--- config.mk ---
export PLATFORM = ihp-sg13g2
export DESIGN_NAME = bpf_decode_stage_flat
export DESIGN_NICKNAME = d
export VERILOG_FILES = /design/src/rtl/axis_cpu_defs.sv /design/src/rtl/bpf_decode_stage_pkg.sv /design/src/rtl/bpf_decode_stage_if.sv /design/src/rtl/bpf_decode_stage_bhand_fifo_count.sv /design/src/rtl/bpf_decode_stage.sv /design/src/flat_wrapper.sv
export SDC_FILE = /design/constraint.sdc
export NUM_CORES = 1
export LEC_CHECK = 0
export ABC_AREA = 0
export ABC_CLOCK_PERIOD_IN_PS = 1990
export BUFFER_PORTS_ARGS = -buffer_cell sg13g2_buf_4
export CAP_MARGIN = 0
export CORE_ASPECT_RATIO = 2
export CORE_MARGIN = 22
export CORE_UTILIZATION = 55
export DETAILED_ROUTE_END_ITERATION = 8
export MAX_ROUTING_LAYER = Metal4
export PLACE_DENSITY = 0.94
export SYNTH_ARGS = -nofsm -noshare
export SYNTH_HDL_FRONTEND = slang
export SYNTH_HIERARCHICAL = 1
export SYNTH_SLANG_ARGS = --single-unit
--- constraint.sdc ---
create_clock -name clk -period 1.99 [get_ports clk]
set_input_delay 0.398 -clock clk [delete_from_list [all_inputs] [get_ports clk]]
set_output_delay 0.398 -clock clk [all_outputs]
set_load 0.03 [all_outputs]
--- src/rtl/axis_cpu_defs.sv ---
// Shared axis_cpu BPF encoding constants: instruction classes, addressing modes,
// jump types, RET sources and regfile input selects.
package axis_cpu_defs;

  localparam logic [2:0] BPF_LD   = 3'h0;
  localparam logic [2:0] BPF_LDX  = 3'h1;
  localparam logic [2:0] BPF_ST   = 3'h2;
  localparam logic [2:0] BPF_STX  = 3'h3;
  localparam logic [2:0] BPF_ALU  = 3'h4;
  localparam logic [2:0] BPF_JMP  = 3'h5;
  localparam logic [2:0] BPF_RET  = 3'h6;
  localparam logic [2:0] BPF_MISC = 3'h7;

  localparam logic [2:0] BPF_ABS  = 3'h1;
  localparam logic [2:0] BPF_IND  = 3'h2;
  localparam logic [2:0] BPF_MEM  = 3'h3;
  localparam logic [2:0] BPF_MSH  = 3'h5;

  localparam logic [3:0] BPF_JA   = 4'h0;

  localparam logic [1:0] BPF_RVAL_X = 2'h1;
  localparam logic [1:0] BPF_RVAL_A = 2'h2;

  localparam logic [4:0] BPF_MISC_TAX = 5'h00;
  localparam logic [4:0] BPF_MISC_TXA = 5'h10;

  localparam logic REGFILE_IN_A = 1'b0;
  localparam logic REGFILE_IN_X = 1'b1;

endpackage

--- src/rtl/bpf_decode_stage_pkg.sv ---
// Decode-stage types: the hazard class carried with each buffered instruction
// and the helper that derives it from the opcode.
package bpf_decode_stage_pkg;
  import axis_cpu_defs::*;

  localparam int INSTR_W = 64;

  typedef struct packed {
    logic writes_A;
    logic writes_X;
    logic reads_regfile;
  } haz_class_t;

  localparam int HAZ_CLASS_W = $bits(haz_class_t);

  function automatic haz_class_t write_class(input logic [7:0] opc);
    haz_class_t c;
    logic [2:0] cls;
    logic [2:0] mode;
    cls  = opc[2:0];
    mode = opc[7:5];
    c.writes_A      = (cls == BPF_LD) || (cls == BPF_ALU) ||
                      ((cls == BPF_MISC) && (opc[7:3] == BPF_MISC_TXA));
    c.writes_X      = (cls == BPF_LDX) ||
                      ((cls == BPF_MISC) && (opc[7:3] == BPF_MISC_TAX));
    c.reads_regfile = ((cls == BPF_LD) || (cls == BPF_LDX)) && (mode == BPF_MEM);
    return c;
  endfunction

endpackage

--- src/rtl/bpf_decode_stage_if.sv ---
// Fetch-side, hazard and downstream signals of the decode stage; the stage
// itself connects through the slave modport.
interface bpf_decode_stage_if #(
  parameter int NUM_HAZ_STAGES = 1,
  parameter int COUNT_WIDTH    = 6
);
  logic [63:0]               instr_in;
  logic                      prev_vld;
  logic                      rdy;
  logic                      branch_mispredict;
  logic                      PC_en;
  logic [COUNT_WIDTH-1:0]    icount;
  logic [NUM_HAZ_STAGES-1:0] haz_writes_A;
  logic [NUM_HAZ_STAGES-1:0] haz_writes_X;
  logic [NUM_HAZ_STAGES-1:0] haz_reads_regfile;
  logic                      B_sel;
  logic [3:0]                ALU_sel;
  logic                      ALU_en;
  logic                      rd_en;
  logic                      regfile_wr_en;
  logic                      regfile_sel_stage1;
  logic [31:0]               imm_stage1;
  logic [63:0]               instr_out;
  logic [COUNT_WIDTH-1:0]    ocount;
  logic                      o_writes_A;
  logic                      o_writes_X;
  logic                      o_reads_regfile;
  logic                      vld;
  logic                      next_rdy;
  logic [15:0]               stall_cycles;

  modport slave (
    input  instr_in, prev_vld, branch_mispredict, PC_en, icount,
           haz_writes_A, haz_writes_X, haz_reads_regfile, next_rdy,
    output rdy, B_sel, ALU_sel, ALU_en, rd_en, regfile_wr_en,
           regfile_sel_stage1, imm_stage1, instr_out, ocount,
           o_writes_A, o_writes_X, o_reads_regfile, vld, stall_cycles
  );

  modport master (
    output instr_in, prev_vld, branch_mispredict, PC_en, icount,
           haz_writes_A, haz_writes_X, haz_reads_regfile, next_rdy,
    input  rdy, B_sel, ALU_sel, ALU_en, rd_en, regfile_wr_en,
           regfile_sel_stage1, imm_stage1, instr_out, ocount,
           o_writes_A, o_writes_X, o_reads_regfile, vld, stall_cycles
  );

endinterface

--- src/rtl/bpf_decode_stage_bhand_fifo_count.sv ---
// Handshake circular buffer whose entries carry a saturating cycle count that
// advances on every PC_en cycle; outputs read as zero while empty.
module bhand_fifo_count #(
  parameter int DEPTH       = 2,
  parameter int DATA_W      = 67,
  parameter int COUNT_WIDTH = 6
) (
  input  logic                   clk,
  input  logic                   rst_n,
  input  logic                   i_flush,
  input  logic                   i_push,
  input  logic                   i_pop,
  input  logic                   i_pc_en,
  input  logic [DATA_W-1:0]      i_data,
  input  logic [COUNT_WIDTH-1:0] i_count,
  output logic [DATA_W-1:0]      o_data,
  output logic [COUNT_WIDTH-1:0] o_count,
  output logic                   o_vld,
  output logic                   o_full
);

  localparam int PTR_W = (DEPTH > 1) ? $clog2(DEPTH) : 1;
  localparam int OCC_W = PTR_W + 1;

  function automatic logic [COUNT_WIDTH-1:0] sat_inc(input logic [COUNT_WIDTH-1:0] v);
    return (&v) ? v : v + COUNT_WIDTH'(1);
  endfunction

  logic [DATA_W-1:0]      r_data [DEPTH];
  logic [COUNT_WIDTH-1:0] r_cnt  [DEPTH];
  logic [PTR_W-1:0]       r_wr_ptr;
  logic [PTR_W-1:0]       r_rd_ptr;
  logic [OCC_W-1:0]       r_occ;

  logic w_empty;
  logic w_full;
  logic w_push;
  logic w_pop;

  assign w_empty = (r_occ == '0);
  assign w_full  = (r_occ == OCC_W'(DEPTH));
  assign w_push  = i_push & ~w_full & ~i_flush;
  assign w_pop   = i_pop & ~w_empty;

  always_ff @(posedge clk or negedge rst_n) begin
    if (!rst_n) begin
      r_wr_ptr <= '0;
      r_rd_ptr <= '0;
      r_occ    <= '0;
    end else if (i_flush) begin
      r_wr_ptr <= '0;
      r_rd_ptr <= '0;
      r_occ    <= '0;
    end else begin
      if (w_push) r_wr_ptr <= r_wr_ptr + PTR_W'(1);
      if (w_pop)  r_rd_ptr <= r_rd_ptr + PTR_W'(1);
      unique case ({w_push, w_pop})
        2'b10:   r_occ <= r_occ + OCC_W'(1);
        2'b01:   r_occ <= r_occ - OCC_W'(1);
        default: r_occ <= r_occ;
      endcase
    end
  end

  always_ff @(posedge clk) begin
    if (w_push) r_data[r_wr_ptr] <= i_data;
  end

  // Stale slots also tick; they are overwritten on their next push.
  always_ff @(posedge clk) begin
    for (int i = 0; i < DEPTH; i++) begin
      if (w_push && (r_wr_ptr == PTR_W'(i)))
        r_cnt[i] <= i_pc_en ? sat_inc(i_count) : i_count;
      else if (i_pc_en)
        r_cnt[i] <= sat_inc(r_cnt[i]);
    end
  end

  assign o_vld   = ~w_empty;
  assign o_full  = w_full;
  assign o_data  = w_empty ? '0 : r_data[r_rd_ptr];
  assign o_count = w_empty ? '0 : r_cnt[r_rd_ptr];

endmodule

--- src/rtl/bpf_decode_stage.sv ---
// BPF decode stage: stage-1 control decode, A/X/regfile hazard stall and a
// counted instruction buffer. Optional DECODE_STALL_STATS_EN adds a stall counter.
module bpf_decode_stage
  import axis_cpu_defs::*;
  import bpf_decode_stage_pkg::*;
#(
  parameter int NUM_HAZ_STAGES = 1,
  parameter int BUF_DEPTH      = 2,
  parameter int COUNT_WIDTH    = 6
) (
  input  logic               clk,
  input  logic               rst_n,
  bpf_decode_stage_if.slave  bus
);

  localparam int ENTRY_W = INSTR_W + HAZ_CLASS_W;

  logic [7:0] w_opc;
  logic [2:0] w_cls;
  logic [2:0] w_mode;
  logic       w_is_ld, w_is_ldx, w_is_st, w_is_stx;
  logic       w_is_alu, w_is_jmp, w_is_ret, w_is_misc;
  logic       w_mode_abs, w_mode_ind, w_mode_msh;

  assign w_opc      = bus.instr_in[55:48];
  assign w_cls      = w_opc[2:0];
  assign w_mode     = w_opc[7:5];
  assign w_is_ld    = (w_cls == BPF_LD);
  assign w_is_ldx   = (w_cls == BPF_LDX);
  assign w_is_st    = (w_cls == BPF_ST);
  assign w_is_stx   = (w_cls == BPF_STX);
  assign w_is_alu   = (w_cls == BPF_ALU);
  assign w_is_jmp   = (w_cls == BPF_JMP);
  assign w_is_ret   = (w_cls == BPF_RET);
  assign w_is_misc  = (w_cls == BPF_MISC);
  assign w_mode_abs = (w_mode == BPF_ABS);
  assign w_mode_ind = (w_mode == BPF_IND);
  assign w_mode_msh = (w_mode == BPF_MSH);

  logic w_alu_en_dec, w_rd_en_dec, w_wr_en_dec;
  logic w_reads_A, w_reads_X;

  assign w_alu_en_dec = w_is_alu | (w_is_jmp & (w_opc[7:4] != BPF_JA));
  assign w_rd_en_dec  = (w_is_ld  & (w_mode_abs | w_mode_ind)) |
                        (w_is_ldx & (w_mode_abs | w_mode_ind | w_mode_msh));
  assign w_wr_en_dec  = w_is_st | w_is_stx;

  assign w_reads_A = w_is_alu | w_is_jmp | w_is_st |
                     (w_is_ret  & (w_opc[4:3] == BPF_RVAL_A)) |
                     (w_is_misc & (w_opc[7:3] == BPF_MISC_TAX));
  assign w_reads_X = ((w_is_ld | w_is_ldx) & w_mode_ind) | w_is_stx |
                     (w_is_ret  & (w_opc[4:3] == BPF_RVAL_X)) |
                     (w_is_misc & (w_opc[7:3] == BPF_MISC_TXA));

  logic [NUM_HAZ_STAGES-1:0] w_haz_a, w_haz_x, w_haz_rf;
  logic                      w_stalled;
  logic                      w_full;
  logic                      w_rdy;
  logic                      w_accept;

  assign w_haz_a  = bus.haz_writes_A;
  assign w_haz_x  = bus.haz_writes_X;
  assign w_haz_rf = bus.haz_reads_regfile;

  assign w_stalled = (w_reads_A   & (|w_haz_a)) |
                     (w_reads_X   & (|w_haz_x)) |
                     (w_wr_en_dec & (|w_haz_rf));

  // rdy never depends on next_rdy: a full buffer blocks input even if it pops.
  assign w_rdy    = rst_n & ~w_full & ~w_stalled & ~bus.branch_mispredict;
  assign w_accept = bus.prev_vld & w_rdy;

  assign bus.rdy                = w_rdy;
  assign bus.B_sel              = w_opc[3];
  assign bus.ALU_sel            = w_opc[7:4];
  assign bus.imm_stage1         = bus.instr_in[31:0];
  assign bus.regfile_sel_stage1 = w_is_stx ? REGFILE_IN_X : REGFILE_IN_A;
  assign bus.ALU_en             = w_alu_en_dec & w_accept;
  assign bus.rd_en              = w_rd_en_dec  & w_accept;
  assign bus.regfile_wr_en      = w_wr_en_dec  & w_accept;

  haz_class_t                w_in_class;
  haz_class_t                w_head_class;
  logic [ENTRY_W-1:0]        w_head;
  logic [COUNT_WIDTH-1:0]    w_head_count;
  logic                      w_vld;

  assign w_in_class = write_class(w_opc);

  bhand_fifo_count #(
    .DEPTH       (BUF_DEPTH),
    .DATA_W      (ENTRY_W),
    .COUNT_WIDTH (COUNT_WIDTH)
  ) u_fifo (
    .clk     (clk),
    .rst_n   (rst_n),
    .i_flush (bus.branch_mispredict),
    .i_push  (w_accept),
    .i_pop   (w_vld & bus.next_rdy),
    .i_pc_en (bus.PC_en),
    .i_data  ({w_in_class, bus.instr_in}),
    .i_count (bus.icount),
    .o_data  (w_head),
    .o_count (w_head_count),
    .o_vld   (w_vld),
    .o_full  (w_full)
  );

  // The buffer zeroes its head while empty, so these are 0 whenever vld is 0.
  assign w_head_class        = haz_class_t'(w_head[ENTRY_W-1:INSTR_W]);
  assign bus.instr_out       = w_head[INSTR_W-1:0];
  assign bus.ocount          = w_head_count;
  assign bus.vld             = w_vld;
  assign bus.o_writes_A      = w_head_class.writes_A;
  assign bus.o_writes_X      = w_head_class.writes_X;
  assign bus.o_reads_regfile = w_head_class.reads_regfile;

`ifdef DECODE_STALL_STATS_EN
  logic [15:0] r_stall_cycles;

  always_ff @(posedge clk or negedge rst_n) begin
    if (!rst_n)
      r_stall_cycles <= '0;
    else if (bus.prev_vld & w_stalled & ~bus.branch_mispredict & (r_stall_cycles != 16'hFFFF))
      r_stall_cycles <= r_stall_cycles + 16'd1;
  end

  assign bus.stall_cycles = r_stall_cycles;
`else
  assign bus.stall_cycles = '0;
`endif

endmodule

--- src/flat_wrapper.sv ---
// flat-port wrapper written by rule: the top's interface ports become plain ports
module bpf_decode_stage_flat import axis_cpu_defs::*; import bpf_decode_stage_pkg::*;
#(
  parameter int NUM_HAZ_STAGES = 1,
  parameter int BUF_DEPTH      = 2,
  parameter int COUNT_WIDTH    = 6
)
  (clk, rst_n, bus_instr_in, bus_prev_vld, bus_branch_mispredict, bus_PC_en, bus_icount, bus_haz_writes_A, bus_haz_writes_X, bus_haz_reads_regfile, bus_next_rdy, bus_rdy, bus_B_sel, bus_ALU_sel, bus_ALU_en, bus_rd_en, bus_regfile_wr_en, bus_regfile_sel_stage1, bus_imm_stage1, bus_instr_out, bus_ocount, bus_o_writes_A, bus_o_writes_X, bus_o_reads_regfile, bus_vld, bus_stall_cycles);
  bpf_decode_stage_if #(.NUM_HAZ_STAGES(NUM_HAZ_STAGES), .COUNT_WIDTH(COUNT_WIDTH)) bus_i ();
  input  logic clk;
  input  logic rst_n;
  input wire logic [$bits(bus_i.instr_in)-1:0] bus_instr_in;
  input wire logic [$bits(bus_i.prev_vld)-1:0] bus_prev_vld;
  input wire logic [$bits(bus_i.branch_mispredict)-1:0] bus_branch_mispredict;
  input wire logic [$bits(bus_i.PC_en)-1:0] bus_PC_en;
  input wire logic [$bits(bus_i.icount)-1:0] bus_icount;
  input wire logic [$bits(bus_i.haz_writes_A)-1:0] bus_haz_writes_A;
  input wire logic [$bits(bus_i.haz_writes_X)-1:0] bus_haz_writes_X;
  input wire logic [$bits(bus_i.haz_reads_regfile)-1:0] bus_haz_reads_regfile;
  input wire logic [$bits(bus_i.next_rdy)-1:0] bus_next_rdy;
  output wire logic [$bits(bus_i.rdy)-1:0] bus_rdy;
  output wire logic [$bits(bus_i.B_sel)-1:0] bus_B_sel;
  output wire logic [$bits(bus_i.ALU_sel)-1:0] bus_ALU_sel;
  output wire logic [$bits(bus_i.ALU_en)-1:0] bus_ALU_en;
  output wire logic [$bits(bus_i.rd_en)-1:0] bus_rd_en;
  output wire logic [$bits(bus_i.regfile_wr_en)-1:0] bus_regfile_wr_en;
  output wire logic [$bits(bus_i.regfile_sel_stage1)-1:0] bus_regfile_sel_stage1;
  output wire logic [$bits(bus_i.imm_stage1)-1:0] bus_imm_stage1;
  output wire logic [$bits(bus_i.instr_out)-1:0] bus_instr_out;
  output wire logic [$bits(bus_i.ocount)-1:0] bus_ocount;
  output wire logic [$bits(bus_i.o_writes_A)-1:0] bus_o_writes_A;
  output wire logic [$bits(bus_i.o_writes_X)-1:0] bus_o_writes_X;
  output wire logic [$bits(bus_i.o_reads_regfile)-1:0] bus_o_reads_regfile;
  output wire logic [$bits(bus_i.vld)-1:0] bus_vld;
  output wire logic [$bits(bus_i.stall_cycles)-1:0] bus_stall_cycles;
  assign bus_i.instr_in = bus_instr_in;
  assign bus_i.prev_vld = bus_prev_vld;
  assign bus_i.branch_mispredict = bus_branch_mispredict;
  assign bus_i.PC_en = bus_PC_en;
  assign bus_i.icount = bus_icount;
  assign bus_i.haz_writes_A = bus_haz_writes_A;
  assign bus_i.haz_writes_X = bus_haz_writes_X;
  assign bus_i.haz_reads_regfile = bus_haz_reads_regfile;
  assign bus_i.next_rdy = bus_next_rdy;
  assign bus_rdy = bus_i.rdy;
  assign bus_B_sel = bus_i.B_sel;
  assign bus_ALU_sel = bus_i.ALU_sel;
  assign bus_ALU_en = bus_i.ALU_en;
  assign bus_rd_en = bus_i.rd_en;
  assign bus_regfile_wr_en = bus_i.regfile_wr_en;
  assign bus_regfile_sel_stage1 = bus_i.regfile_sel_stage1;
  assign bus_imm_stage1 = bus_i.imm_stage1;
  assign bus_instr_out = bus_i.instr_out;
  assign bus_ocount = bus_i.ocount;
  assign bus_o_writes_A = bus_i.o_writes_A;
  assign bus_o_writes_X = bus_i.o_writes_X;
  assign bus_o_reads_regfile = bus_i.o_reads_regfile;
  assign bus_vld = bus_i.vld;
  assign bus_stall_cycles = bus_i.stall_cycles;
  bpf_decode_stage #(.NUM_HAZ_STAGES(NUM_HAZ_STAGES), .BUF_DEPTH(BUF_DEPTH), .COUNT_WIDTH(COUNT_WIDTH)) u_core (.clk(clk), .rst_n(rst_n), .bus(bus_i));
endmodule
; Word level (Yosys, flattened, before mapping)
; Memories as Yosys holds them, arrays and structs flattened.
; Cells that the tools add are included.
[word_totals]
n_memories = 2
reg_bits = 4
output_inout_bits = 132
wordCells = 118
mem_bits_rw = 146
[op_classes]
muxes = 26
n_eq_ne = 17
n_bitwise = 44
add_sub_neg = 7
reduce_logical = 19
[memory_table]
columns = memory, words, width, rd, rd_clocked_by_memory_dff, write_ports, line
row1 = u_core.u_fifo.r_data, 2, 67, 1, 0, 1, bpf_decode_stage_bhand_fifo_count.sv:29  ; logic [DATA_W-1:0] r_data [DEPTH];
row2 = u_core.u_fifo.r_cnt, 2, 6, 3, 0, 2, bpf_decode_stage_bhand_fifo_count.sv:30  ; logic [COUNT_WIDTH-1:0] r_cnt [DEPTH];
[op_table]
columns = cell, count
row1 = two-way mux 67 bit, 1
row2 = two-way mux 6 bit, 7
row3 = bitwise AND 1 bit, 22
row4 = adder 6 x 1 -> 6 bit (second input constant), 3
row5 = AND reduction 6 bit, 3
row6 = bitwise OR 1 bit, 17
row7 = two-way mux 1 bit, 16
row8 = == test 3 bit (second input constant), 5
row9 = == test 3 x 2 -> 1 bit (second input constant), 4
row10 = == test 2 bit (second input constant), 3
row11 = == test 3 x 1 -> 1 bit (second input constant), 2
row12 = == test 5 bit (second input constant), 1
row13 = logical AND 1 bit, 5
row14 = logical NOT 5 bit, 1
row15 = inverter 1 bit, 5
row16 = == test 2 x 1 -> 1 bit (second input constant), 2
row17 = logical OR 1 bit, 4
row18 = case mux 2 bit (2 select lines), 1
row19 = nonzero test 2 bit, 2
row20 = nonzero test 4 bit, 1
row21 = logical NOT 3 bit, 1
row22 = nonzero test 3 bit, 1
row23 = adder 1 bit (second input constant), 2
row24 = adder 2 x 1 -> 2 bit (second input constant), 1
row25 = other kinds (3), 3

; Logic depth before layout (Yosys ltp)
; Gate-level depths: netlist of run 1.
[logic_depth]
depth_word = 19
ltp_mapped = 14
mapped_depth_nobuf = 11

; Modules after synthesis
; Netlist of run 1, hierarchy kept.
[modules_own_cells]
columns = module, area_per_inst_um2, instances, cells_each
row1 = bhand_fifo_count, 13564.4, 1, 648
row2 = bpf_decode_stage, 930.8, 1, 105

; Worst setup path after synthesis of run 1
; Ideal clock, no wire load.
[synth_path]
kind = input-to-reg
from = in bus_instr_in[49]
to = mem u_core.u_fifo.r_data[0][42]
setup_ns = 0.122
path_slack_ns = 0.248
n_path_buf = 4
arrival_ns = 1.621
stages = 12
cell_sequence = buf_16 > nand3b_1 > and3_1 > nand2_1 > nand2b_1 > nor2_1 > inv_2 > nor4_2 > buf_8 > buf_16 > buf_16 > mux2_1
[synth_via]
elab_chain_cells = 17
elab_cells_between_ends = 35
cone_classes = 7 x eq/ne / 2 x mux / 25 x bitwise / 1 x reduce/logical
[synth_rtl]
columns = element, line
row1 = "start, declared", flat_wrapper.sv:12  ; input wire logic [$bits(bus_i.instr_in)-1:0] bus_instr_in;
row2 = == test 3 x 1 -> 1 bit or logical NOT 3 bit (tied branches), "bpf_decode_stage.sv:29, bpf_decode_stage.sv:28"
row3 = bitwise OR 1 bit, bpf_decode_stage.sv:51  ; assign w_reads_X = ((w_is_ld | w_is_ldx) & w_mode_ind) | w_is_stx |
row4 = bitwise AND 1 bit, bpf_decode_stage.sv:51
row5 = bitwise OR 1 bit (2 in series), bpf_decode_stage.sv:51
row6 = bitwise OR 1 bit, bpf_decode_stage.sv:52  ; (w_is_ret & (w_opc[4:3] == BPF_RVAL_X)) |
row7 = bitwise AND 1 bit, bpf_decode_stage.sv:66  ; (w_reads_X & (|w_haz_x)) |
row8 = bitwise OR 1 bit, bpf_decode_stage.sv:65  ; assign w_stalled = (w_reads_A & (|w_haz_a)) |
row9 = bitwise OR 1 bit *, bpf_decode_stage.sv:66
row10 = inverter 1 bit *, bpf_decode_stage.sv:70  ; assign w_rdy = rst_n & ~w_full & ~w_stalled & ~bus.branch_mispredict;
row11 = bitwise AND 1 bit * (2 in series), bpf_decode_stage.sv:70
row12 = bitwise AND 1 bit *, bpf_decode_stage.sv:71  ; assign w_accept = bus.prev_vld & w_rdy;
row13 = via u_core.w_accept, bpf_decode_stage.sv:59  ; logic w_accept;
row14 = bitwise AND 1 bit * (2 in series), bpf_decode_stage_bhand_fifo_count.sv:42  ; assign w_push = i_push & ~w_full & ~i_flush;
row15 = two-way mux 1 bit *, bpf_decode_stage_bhand_fifo_count.sv:66  ; if (w_push) r_data[r_wr_ptr] <= i_data;
row16 = two-way mux 1 bit (not written as such) *, bpf_decode_stage_bhand_fifo_count.sv:66
row17 = "end, declared", bpf_decode_stage_bhand_fifo_count.sv:29
; Mark *: on every way through the listed nets, which the timed path passes. The rest lies on a longest branch.

; Worst setup path after layout of run 1
[layout_path]
from = reg u_core.u_fifo.r_occ[0]
to = mem u_core.u_fifo.r_data[1][15]
[layout_via]
elab_chain_cells = 10
[layout_rtl]
columns = element, line
row1 = "start, declared", bpf_decode_stage_bhand_fifo_count.sv:33  ; logic [OCC_W-1:0] r_occ;
row2 = "start signal, assigned", bpf_decode_stage_bhand_fifo_count.sv:58  ; 2'b10: r_occ <= r_occ + OCC_W'(1);
row3 = "start signal, assigned", bpf_decode_stage_bhand_fifo_count.sv:59  ; 2'b01: r_occ <= r_occ - OCC_W'(1);
row4 = "start signal, assigned", bpf_decode_stage_bhand_fifo_count.sv:60  ; default: r_occ <= r_occ;
row5 = == test 2 bit, bpf_decode_stage_bhand_fifo_count.sv:41  ; assign w_full = (r_occ == OCC_W'(DEPTH));
row6 = via u_core.w_full, bpf_decode_stage.sv:57  ; logic w_full;
row7 = inverter 1 bit, bpf_decode_stage.sv:70
row8 = bitwise AND 1 bit (3 in series), bpf_decode_stage.sv:70
row9 = bitwise AND 1 bit, bpf_decode_stage.sv:71
row10 = via u_core.w_accept, bpf_decode_stage.sv:59
row11 = bitwise AND 1 bit (2 in series), bpf_decode_stage_bhand_fifo_count.sv:42
row12 = two-way mux 1 bit, bpf_decode_stage_bhand_fifo_count.sv:66
row13 = two-way mux 1 bit (not written as such), bpf_decode_stage_bhand_fifo_count.sv:66
; The timed path passes the listed nets, and every way through them passes these cells.

==> reports/metrics.yaml, run 1 <==
sta:
  setup_tns_ps: 0
  slew_headroom_pct: 90.4
  fmax_mhz: 537
  fin_crit_ps: 1860
  finalCritPeriodShare_pct: 93.6
  report.final.slew_viol_count: 0
  rsz0062_at_grt: "no"
  drv_fanout: 1
  setup_viol: 0
  worstMarginPinSlew_ps: 240
  skew_ps: 16.4
  hold_viol: 0
  worst_slack_ps: 127
min_path:
  min_path_type: "in -> reg"
clock_network:
  clock_latency_ps: 380
  cts_inserted_buffers: 49
  cts-root-buf: "buf_8"
  cts_buffer_depth: 3
  clock-sinks: 150
  clkTransAtPathRegs_ps: 30
  ctsHtreeMaxLevel: 5
  cts_tree: "built"
critical_path:
  cp.required_ps: 2240
  critPathCaptureType: "register"
  critical_path_class: "reg -> reg"
  crit_path_start_kind: "register"
  cp.arrival_ps: 2110
  critPathMaxFanout: 7
synthesis:
  yosys.cell_types.count: 38
  syn-instance-count: 753
  synth_area_per_cell_um2: 19.2
  synth_seq_cells: 150
  syn_area_mm2: 0.0145
  ys_warn_count: 5
  synth_top_cells_by_area: "dfrbpq_1 (51%), mux2_1 (17%), a21oi_1 (5.6%), nand2b_1 (5.1%), nand2_1 (4.4%)"
  yosysTopAreaCell: "dfrbpq_1"
  synth_ff_type: "dfrbpq_1"
  seq_area_frac_synth_pct: 50.7
  synth_top_area_share_pct: 50.7
floorplan:
  die_h_um: 274
  tap_cells: 0
  dieArea_mm2: 0.0434
  io_pins: 211
  die_x_um: 159
  start_util_pct: 55.9
  core_area_mm2: 0.0259
  rows: 60
drt:
  antenna_left: 0
  first_iter_violations: 361
  wire_per_inst_um: 27.8
  dr.pass1.iters: 4
  viasPerCell: 5.60
  wl_um: 31700
  vias: 6378
  drcViolationCount: 0
finish:
  syn_to_final_growth_pct: 33.7
  num_antenna_cells: 0
  n_fill_cell: 1006
  post-route-util_pct: 74.8
  mostFrequentLayoutCells: "buf_4 (199), dfrbpq_1 (148), tiehi (146)"
  final_common_cell: "buf_4"
  drive_above_1_share_pct: 25.3
  fin_nets: 1210
run_status:
  violations: "fanout limit"
  status: "finished with violations"
pwr:
  ir_drop_uv: 14100
  power_density_mw_per_mm2: 512
  p_leak_uw: 0.591
placed_design:
  gp_congestion: 0.724
  portBuffers: 194
  dp_hpwl_um: 24400
  dp_slack_ps: -42.0
global_route:
  grt_pass1_wl_um: 48800
  track_usage_pct: 14.0
  grt_pass1_vias: 6585
  antenna_found_initial: 0
  grt-ovfl-total: 0
  grt_max_degree: 17
run:
  cap_viol_max_count: 0
-- per-stage QoR --
stage / cells / area, um2 / hold WS, ps / power (uW)
finish: 1139 / 19400 / 188 / 9920
global route: 1139 / 19400 / 107 / 10300
CTS: 1138 / 19400 / 178 / 9950
detailed placement: 1079 / 17800 / 310 / 6420
global placement: 1079 / 17800 / 308 / 6350
floorplan: 913 / 15700 / 299 / 6020
-- state kept, by name, indices dropped and copies added (netlist names) --
| name | flops |
|---|---|
| u_core/u_fifo/r_data | 134 |
| u_core/u_fifo/r_occ | 2 |
| u_core/u_fifo/r_cnt | 12 |
| u_core/u_fifo/r_wr_ptr | 1 |
| u_core/u_fifo/r_rd_ptr | 1 |
-- cell usage after synthesis (3+ instances only) --
cell type / count
inv_1: 12
nand2_1: 87
nand3b_1: 3
a21oi_1: 90
buf_8: 7
dfrbpq_1: 150
nand4_1: 3
and2_1: 6
buf_1: 74
o21ai_1: 8
buf_2: 7
a21o_1: 5
nor4_2: 4
mux2_1: 137
nor2_1: 18
buf_16: 12
nand2b_1: 82
nand3_1: 6
and3_1: 3
mux2_2: 4
nor3_1: 7
and4_1: 4
-- area by class of cell --
cell class                 instances  area [um2]  area share (%)
sequential                       150        7350            37.9
timing repair buffer             268        3490            18.0
inverter                          15        90.7           0.468
clock buffer                      49        1500            7.76
clock inverter                    10        54.4           0.281
tie                              162        1180            6.07
multi-input combinational        485        5720            29.5
-- cells by family after synthesis --
group | share of synthesized area (%)
and+or+nand+nor | 14.2
DFF | 50.7
muxes | 18.2
buffers and inverters | 9.76
AOI/OAI and AO/OA | 6.85
xor gates and xnor gates | 0.200
other | 0.100
-- routing by layer --
metal	wire, um	vias to the layer above	track usage (%)	share of wire [%]
Metal1	-	3237	-	-
Metal2	17400	2929	27.6	55
Metal3	13200	212	14.1	42
Metal4	1130	0	0.150	3.6
Metal5	0	-	-	0
-- path summary, 6_finish.rpt --
check / start / to / slack [ps] / cells past startpoint
worst max-delay path: u_core/u_fifo/r_occ[0] / u_core/u_fifo/r_data[1][15] / 130 / 13
worst min-delay path: bus_branch_mispredict / u_core/u_fifo/r_wr_ptr / 190 / 2
worst max register to register: u_core/u_fifo/r_occ[0] / u_core/u_fifo/r_data[1][15] / 130 / 13
worst min register to register: u_core/u_fifo/r_data[1][54] / u_core/u_fifo/r_data[1][54] / 310 / 1
max in group asynchronous: rst_n / u_core/u_fifo/r_occ[0] / 1740 / 1
min in group asynchronous: rst_n / u_core/u_fifo/r_rd_ptr / 220 / 1
-- critical path, stage by stage, from the launching register on --
cell      delay, ps
dfrbpq_1        230
nand2b_2        140
inv_4            30
nor2_1           70
and3_1          140
nand2_1          90
nand2b_1        130
nor2_1          110
buf_2           120
nand4_1         130
buf_1           110
buf_2           130
buf_2           140
mux2_1          170
-- power by group --
part / internal, uW / switching [uW] / total [uW]
clock network: 2400 / 1090 / 3490
logic: 644 / 538 / 1180
registers: 4950 / 303 / 5250
-- what timing repair did --
action,4_1_cts,5_1_grt
endpoints found under the setup margin,0,84
gates resized for setup,0,8
hold buffers,0,0
setup buffers,0,1
endpoints found under the hold margin,0,0
No activity file was read; power rests on OpenSTA's default activity.
==> inputs of run 2 (changes only) <==
CORE_MARGIN = 18   (was 22)
==> reports/metrics.yaml, run 2 (synthesis gave the netlist of run 1 again) <==
drt:
  viasPerCell: 5.48  # -2.1%
  dr_wl_metal3_um: 12300  # -6.7%
  wl_um: 30500  # -3.8%
  vias: 6262  # -1.8%
  wire_per_inst_um: 26.7  # -4.1%
  first_iter_violations: 322  # -11%
  wl_metal2_um: 17300  # -0.40%
  wl_metal4_um: 864  # -23%
  antenna_left: 0  # unchanged
  dr.pass1.iters: 5  # +1
  drcViolationCount: 0  # unchanged
global_route:
  track_usage_pct: 14.2  # +0.26 points
  grt-ovfl-total: 0  # unchanged
  grt_max_degree: 17  # unchanged
  metal2_usage_pct: 28.2  # +0.57 points
  grt_pass1_vias: 6557  # -0.43%
  metal4_usage_pct: 0.202  # +0.052 points
  antenna_found_initial: 0  # unchanged
  gr-max-usage-layer: "Metal2"
  grt_pass1_wl_um: 46700  # -4.4%
  metal3_usage_pct: 14.3  # +0.18 points
clock_network:
  cts_buffer_depth: 3  # unchanged
  ctsHtreeMaxLevel: 5  # unchanged
  clock-sinks: 150  # unchanged
  cts_hold_buf: 0  # unchanged
  cts_inserted_buffers: 49  # unchanged
  clock_latency_ps: 360  # -20 ps
  cts-root-buf: "buf_8"
  cts_tree: "built"
  clkTransAtPathRegs_ps: 30  # about the same
sta:
  slew_headroom_pct: 90.8  # +0.36 points
  skew_ps: 10.8  # -5.67 ps
  fin_crit_ps: 1860  # +0.626 ps
  report.final.slew_viol_count: 0  # unchanged
  finalCritPeriodShare_pct: 93.6  # about the same
  hold_viol: 0  # unchanged
  worstMarginPinSlew_ps: 231  # -9.02 ps
  setup_viol: 0  # unchanged
  drv_fanout: 1  # unchanged
  fmax_mhz: 537  # about the same
finish:
  largest_reg_flops: 134  # unchanged
  reg_top3: "u_core/u_fifo/r_data: 134 flops, u_core/u_fifo/r_cnt: 12 flops, u_core/u_fifo/r_occ: 2 flops"
  mostFrequentLayoutCells: "buf_4 (199), dfrbpq_1 (148), tiehi (146)"
  drive_above_1_share_pct: 25.0  # -0.33 points
  fin_nets: 1213  # +0.25%
  finalNonFillerCells: 1142  # +0.26%
  syn_to_final_growth_pct: 34.2
  n_fill_cell: 994  # -1.2%
  num_antenna_cells: 0  # unchanged
  top_register: "u_core/u_fifo/r_data"
  final_common_cell: "buf_4"
min_path:
  holdCritStartpoint: "bus_branch_mispredict"
  hold_depth: 2  # unchanged
  whs_endpoint: "u_core/u_fifo/r_occ[1]"
  min_path_type: "in -> reg"
run_status:
  status: "finished with violations"
  violations: "fanout limit"
placed_design:
  post-place-cells: 1081  # +0.19%
  portBuffers: 194  # unchanged
  gp_congestion: 0.706  # -2.5%
  dp_hpwl_um: 23300  # -4.3%
run:
  cap_viol_max_count: 0  # unchanged
critical_path:
  critical_path_class: "reg -> out"
  worst_path_largest_cell_delay_ps: 200  # -30 ps
  crit_path_start_kind: "register"
  critPathCaptureType: "output port"
  r2r.worst_path.cells: 13  # unchanged
  slowest_stage: "dfrbpq_2"
  critPathBufInv: 2  # -3
  r2r-start: "u_core/u_fifo/r_occ[0]"
  r2r_slack_ps: 160  # +30 ps
  critPathMaxFanout: 5  # -2
  reg2reg_to: "u_core/u_fifo/r_data[1][58]"
  cp.arrival_ps: 1470  # -640 ps
  cpMostUsedCell: "nand2b_2"
  path_cells: "nand2b_2 > inv_4 > nor2_1 > and3_1 > nand2_2 > nand2b_2 > nor4_2 > buf_4"
  cp.required_ps: 1590  # -650 ps
  cp_top_family: "simple AND/OR/NAND/NOR gates"
pwr:
  p_leak_uw: 0.589  # -0.26%
  ir_drop_uv: 11400  # -19%
  power_density_mw_per_mm2: 510  # -0.43%
  finalPower_uw: 9910  # -0.10%
floorplan:
  rows: 60  # unchanged
  die_h_um: 266  # -2.9%
  io_pins: 211  # unchanged
  die_x_um: 151  # -5.0%
  start_util_pct: 55.9  # unchanged
  dieArea_mm2: 0.0400  # -7.8%
  tap_cells: 0  # unchanged
  core_area_mm2: 0.0259  # unchanged
==> run 2: layout make-up <==
class                           instances  area, um2  area share [%]
Sequential cell                       150       7350            37.8
Multi-Input combinational cell        485       5730            29.4
Timing Repair Buffer                  271       3540            18.2
Clock buffer                           49       1500            7.73
Tie cell                              162       1180            6.05
Inverter                               15       90.7           0.467
Clock inverter                         10       54.4           0.280
==> run 2: power by group <==
| part | internal, uW | switching (uW) |
|---|---|---|
| logic | 646 | 544 |
| clock network | 2400 | 1080 |
| registers | 4950 | 294 |
| total | 7990 | 1920 |
==> run 2: per-layer routing <==
layer	vias up	share of wire, %
Metal5	-	0
Metal3	148	40
Metal4	0	2.8
Metal2	2875	57
Metal1	3239	-
==> run 2: how the worst max path moves through the flow <==
stage,startpoint,to,slack [ps],depth (start not counted)
after floorplan,bus_instr_in[49],u_core/u_fifo/r_data[0][42],250,12
after global placement,bus_instr_in[50],u_core/u_fifo/r_data[1][36],-2,12
after detailed placement,bus_instr_in[50],u_core/u_fifo/r_data[1][35],-40,12
after CTS,u_core/u_fifo/r_rd_ptr,bus_instr_out[2],80,6
after global routing,u_core/u_fifo/r_occ[0],bus_ALU_en,-20,8
final,u_core/u_fifo/r_occ[0],bus_ALU_en,130,8
==> run 2: through the flow <==
| stage | setup WS (ps) | setup TNS, ps | hold slack (ps) | utilization, % | area [um2] |
|---|---|---|---|---|---|
| floorplan | 248 | 0 | 299 | - | 15700 |
| global placement | -2.12 | -2.12 | 308 | 68.9 | 17800 |
| detailed placement | -43.5 | -708 | 310 | 68.9 | 17800 |
| CTS | 80.9 | 0 | 177 | 74.9 | 19400 |
| global route | -23.9 | -23.9 | 156 | 75.1 | 19400 |
| finish | 127 | 0 | 192 | 75.1 | 19400 |
==> run 2: repair_timing <==
| item | in CTS | in global routing |
|---|---|---|
| setup buffers | 0 | 2 |
| resized for setup | 0 | 8 |
| setup endpoints to repair | 0 | 129 |
| hold endpoints to repair | 0 | 0 |
